--- src/rtl/regfile_sb.sv ---
// Integer register file (2 async read, 2 sync write ports) with a pending late-write scoreboard.
// Optional macro REGFILE_BYPASS_EN enables same-cycle write-to-read forwarding.
module regfile_sb #(
    parameter int unsigned XLEN = 32,
    parameter int unsigned NREG = 32,
    parameter int unsigned AW   = $clog2(NREG)
) (
    input  logic            clk,
    input  logic            reset,
    input  logic [AW-1:0]   i_rs1_addr,
    input  logic [AW-1:0]   i_rs2_addr,
    output logic [XLEN-1:0] o_rd1_data,
    output logic [XLEN-1:0] o_rd2_data,
    output logic            o_rs1_busy,
    output logic            o_rs2_busy,
    input  logic            i_we_a,
    input  logic [AW-1:0]   i_wa_addr,
    input  logic [XLEN-1:0] i_wa_data,
    input  logic            i_we_b,
    input  logic [AW-1:0]   i_wb_addr,
    input  logic [XLEN-1:0] i_wb_data,
    input  logic            i_issue_valid,
    input  logic [AW-1:0]   i_issue_rd,
    output logic            o_hazard
);

    logic [NREG-1:0][XLEN-1:0] r_regs;
    logic [NREG-1:0]           r_busy;
    logic [NREG-1:0]           w_busy_next;
    logic                      w_wa_en;
    logic                      w_wb_en;

    assign w_wa_en = i_we_a && (i_wa_addr != '0);
    assign w_wb_en = i_we_b && (i_wb_addr != '0);

    // Set after clear so a fresh issue replaces the retiring late op.
    always_comb begin
        w_busy_next = r_busy;
        for (int r = 1; r < int'(NREG); r++) begin
            if (i_we_b && (i_wb_addr == AW'(r))) begin
                w_busy_next[r] = 1'b0;
            end
            if (i_issue_valid && (i_issue_rd == AW'(r))) begin
                w_busy_next[r] = 1'b1;
            end
        end
        w_busy_next[0] = 1'b0;
    end

    always_ff @(posedge clk or negedge reset) begin
        if (!reset) begin
            r_regs <= '0;
            r_busy <= '0;
        end else begin
            if (w_wa_en) begin
                r_regs[i_wa_addr] <= i_wa_data;
            end
            if (w_wb_en) begin
                r_regs[i_wb_addr] <= i_wb_data;
            end
            r_busy <= w_busy_next;
        end
    end

`ifdef REGFILE_BYPASS_EN
    logic w_rs1_clr;
    logic w_rs2_clr;

    assign w_rs1_clr = w_wb_en && (i_wb_addr == i_rs1_addr)
                       && !(i_issue_valid && (i_issue_rd == i_rs1_addr));
    assign w_rs2_clr = w_wb_en && (i_wb_addr == i_rs2_addr)
                       && !(i_issue_valid && (i_issue_rd == i_rs2_addr));

    always_comb begin
        o_rd1_data = r_regs[i_rs1_addr];
        if (w_wb_en && (i_wb_addr == i_rs1_addr)) begin
            o_rd1_data = i_wb_data;
        end else if (w_wa_en && (i_wa_addr == i_rs1_addr)) begin
            o_rd1_data = i_wa_data;
        end
    end

    always_comb begin
        o_rd2_data = r_regs[i_rs2_addr];
        if (w_wb_en && (i_wb_addr == i_rs2_addr)) begin
            o_rd2_data = i_wb_data;
        end else if (w_wa_en && (i_wa_addr == i_rs2_addr)) begin
            o_rd2_data = i_wa_data;
        end
    end

    assign o_rs1_busy = r_busy[i_rs1_addr] && !w_rs1_clr;
    assign o_rs2_busy = r_busy[i_rs2_addr] && !w_rs2_clr;
`else
    assign o_rd1_data = r_regs[i_rs1_addr];
    assign o_rd2_data = r_regs[i_rs2_addr];
    assign o_rs1_busy = r_busy[i_rs1_addr];
    assign o_rs2_busy = r_busy[i_rs2_addr];
`endif

    assign o_hazard = o_rs1_busy || o_rs2_busy || (i_issue_valid && r_busy[i_issue_rd]);

endmodule

--- config.mk ---
export PLATFORM = asap7
export DESIGN_NAME = regfile_sb
export DESIGN_NICKNAME = d
export VERILOG_FILES = /design/src/rtl/regfile_sb.sv
export SDC_FILE = /design/constraint.sdc
export NUM_CORES = 2
export LEC_CHECK = 0
export BUFFER_PORTS_ARGS = -buffer_cell BUFx4_ASAP7_75t_R
export CORE_UTILIZATION = 55
export CORNER = WC
export DETAILED_ROUTE_END_ITERATION = 12
export HOLD_SLACK_MARGIN = 12.0
export PLACE_DENSITY = 0.81
export SLEW_MARGIN = 10
export SYNTH_ARGS = -nofsm -noshare
export SYNTH_HDL_FRONTEND = slang
export SYNTH_SLANG_ARGS = --single-unit
export TNS_END_PERCENT = 30
--- constraint.sdc ---
# times in ps, capacitances in fF
create_clock -name clk -period 900 [get_ports clk]
set_input_delay 90 -clock clk [delete_from_list [all_inputs] [get_ports clk]]
set_output_delay 90 -clock clk [all_outputs]
set_load 2 [all_outputs]
==> impl_results.md <==
- Clock Tree Buf Depth: 3
- Num CTS Buffers: 60
- Peak VDD IR: ~1700 uV
- RSZ-0062 raised after global routing: no
- DR vias: slightly above 100k
- WP data required: about 810 ps
- Maximum capacitance violations: 0
- CP Launch Type: input pin
- Crit path capture type: primary output
- Hpwl dp: roughly 24,000 um
- Die Wd: ~48 um
- Detailed Route WL: just over 40,000 um
- Hold WC Path Type: input pin to async pin
- Largest net degree at the start of global routing: 91
- Vias in the first global route: around 86,000
- Largest fanout on the critical path: a little under 80
- Register area share after synthesis: 0.339
- Switching share of power: 0.318
- Share of cells above drive strength 1: 0.298
- Gate power share: 0.381
- Dominant synthesized flop cell: DFFASRHQNx1
- Number of buffers added on ports: 160
- Drt drc: 0
- Setup violations, final: 0
- XOR/XNOR share of the synthesized area: 0
- Compound-Gate Fraction of Synth Area: 0.391
- Worst Setup Slack, final: a little under 60 ps
- Global-route wire length before repair: 56,600 um
- Die area: 2270 um^2
- Worst-Margin Slew: between 200 and 300 ps
- Setup Crit Path Kind: input pin to primary output
- Clk root buf: BUFx16f
- Final period utilization: 0.934
- Clock Latency Late Sink: around 140 ps
- WL M4: between 9000 and 10,000 um
- Post-synthesis cell type count: 24
- Core area: around 2100 um^2
- Worst EP arrival: between 700 and 800 ps
- Peak Freq: 1190 MHz
- Most frequent cells in the layout: 1,063 x AO21x1, 1,023 x DFFASRHQNx1, 1,023 x TIEHIx1, 966 x OA21x2, 899 x NAND2x1
- TritonCTS Sinks: slightly above 1,000
- DRT iter0 DRCs: 4,722
- Relative slew margins: 0.0650
- Clock network fraction of total power: 0.233
- Ys Warns: 1
- Sw power: 1.39 mW
- Lkg Pwr: approximately 11,000 nW
- ANT cells: 0
- Slew Viols, Final: 0
- Final ANT Viol Nets: 0
- Seq pwr share: 0.385
- Nets: about 9,400
- M3 WL: between 15,000 and 20,000 um
- Area growth syn-to-layout: 4.56%
- H-Tree Depth: 2
- Wl on M2: around 9000 um
- Synthesized area per cell: 0.128 um^2
- Syn Inst Count: between 8,000 and 9,000
- Setup WS pre-CTS: 110 ps
- Total grt overflow: 0
- Largest family of logic cells by synthesized area: compound AO/OA/AOI/OAI gates
- Die Y: roughly 48 um
- Wire length per cell: ~4.2 um
- Gpl congestion: roughly 0.65
- Clk_skew: 0 ps
- Drt via density: about 10
- # rows: about 170
- #FFs+latches synth: around 1,000
- Reg clk slew, reported paths: between 20 and 25 ps
- Adder-cell area share of the yosys netlist: 0
- Hold Fails Final Rpt: 0
- Total Routing Usage GR: 0.208
- Drt first pass iters: 6
- Initial Util: 0.554
- Async SR Flop Fraction: 1.00
- Simple-gate share of the synthesized area: 0.180
- Status: finished clean
- Cell Int Power: between 2 and 3 mW
- Mapped cell area: 1140 um^2
- Commonest non-fill, non-tap cell in the layout: AO21x1
- I/O pin total: around 160
- CTS tree: done
- Setup tns final: 0 ps
- Crit path time final: approximately 840 ps
- Power Dens Cells: approximately 3700 nW/um^2
-- timing repair --
| action | in CTS | in global routing |
|---|---|---|
| endpoints found under the hold margin | 50 | 0 |
| setup buffers | 0 | 0 |
| hold buffers | 7 | 0 |
-- power by group through the flow --
stage          Sequential [mW]  Clock (mW)  Combinational, mW
6_report                  1.68        1.02               1.67
4_1_cts                   1.68        1.00               1.63
3_5_place_dp              1.69           0               1.62
3_3_place_gp              1.69           0               1.60
5_1_grt                   1.70        1.04               1.72
2_1_floorplan             1.65           0               1.45
-- state kept, by name (all words and copies together), names as in the netlist --
signal  cells
r_regs    992
r_busy     31
-- cell families after synthesis --
logic type,after synthesis
buf+inv,1558
other cells,1
compound gates,4005
simple gates,2350
flops,1023
-- synth_stat cells, types with 10 or more instances --
| master | number | share of area |
|---|---|---|
| AND2x2 | 480 | 0.037 |
| AND3x1 | 38 | 0.0029 |
| AND4x1 | 10 | 0.00089 |
| AO21x1 | 1063 | 0.081 |
| AO221x1 | 809 | 0.10 |
| AO32x1 | 22 | 0.0022 |
| AOI21x1 | 292 | 0.030 |
| BUFx2 | 1044 | 0.067 |
| BUFx3 | 63 | 0.0048 |
| DFFASRHQNx1 | 1023 | 0.34 |
| INVx1 | 445 | 0.017 |
| NAND2x1 | 899 | 0.069 |
| NOR2x1 | 886 | 0.068 |
| NOR2x2 | 12 | 0.0015 |
| OA211x2 | 779 | 0.079 |
| OA21x2 | 966 | 0.086 |
| OAI22x1 | 73 | 0.0093 |
| OR3x1 | 17 | 0.0013 |
-- layer usage --
layer / vias to the layer above / GRT usage / part of all wire
M1: 31700 / - / -
M2: 52800 / 0.416 / 0.22
M3: 14800 / 0.419 / 0.47
M4: 2283 / 0.102 / 0.24
M5: 187 / 0.0769 / 0.067
M6: 44 / 0.00860 / 0.0072
M7: - / 0.00528 / 0.0030
-- cell type report --
class                      instances  area (um^2)
fill                           10400          871
multi-input combinational       6355          654
sequential                      1023          388
timing repair buffer             438         44.8
tie                             1023         44.7
clock buffer                      90         30.9
inverter                         445         20.0
tap                              421         12.3
clock inverter                    19         1.69
-- metrics by stage --
stage,std cells,util,power [mW],hold slack [ps],cell area [um^2]
after floorplan,9959,-,3.10,61.8,1190
after global placement,9693,0.562,3.28,84.3,1160
after detailed placement,9697,0.563,3.31,85.7,1160
after CTS,9813,0.579,4.31,13.5,1200
after global routing,9814,0.579,4.45,17.4,1200
final,9814,0.579,4.37,23.7,1200
-- critical path, cell delays in order --
cell     delay (ps)
BUFx12           43
INVx4            74
BUFx5           104
OA211x2         119
AO21x1           35
OA211x2          49
AO21x1           36
AO21x1           48
BUFx4            53
-- final timing paths --
path                            depth (start not counted)  slack [ps]                    from                     end
worst max-delay path                                    9          59           i_rs2_addr[0]          o_rd2_data[13]
worst min-delay path                                    3          24                   reset   r_regs[605]$_DFF_PN0_
worst max register to register                          3         654   r_regs[342]$_DFF_PN0_   r_regs[342]$_DFF_PN0_
worst min register to register                          1          87  r_busy[30]$_DFFE_PN0P_  r_busy[30]$_DFFE_PN0P_
max in group asynchronous                               4         621                   reset   r_regs[346]$_DFF_PN0_
min in group clk                                        2          24            i_wb_data[0]   r_regs[384]$_DFF_PN0_
(Power assumes the default switching activity.)
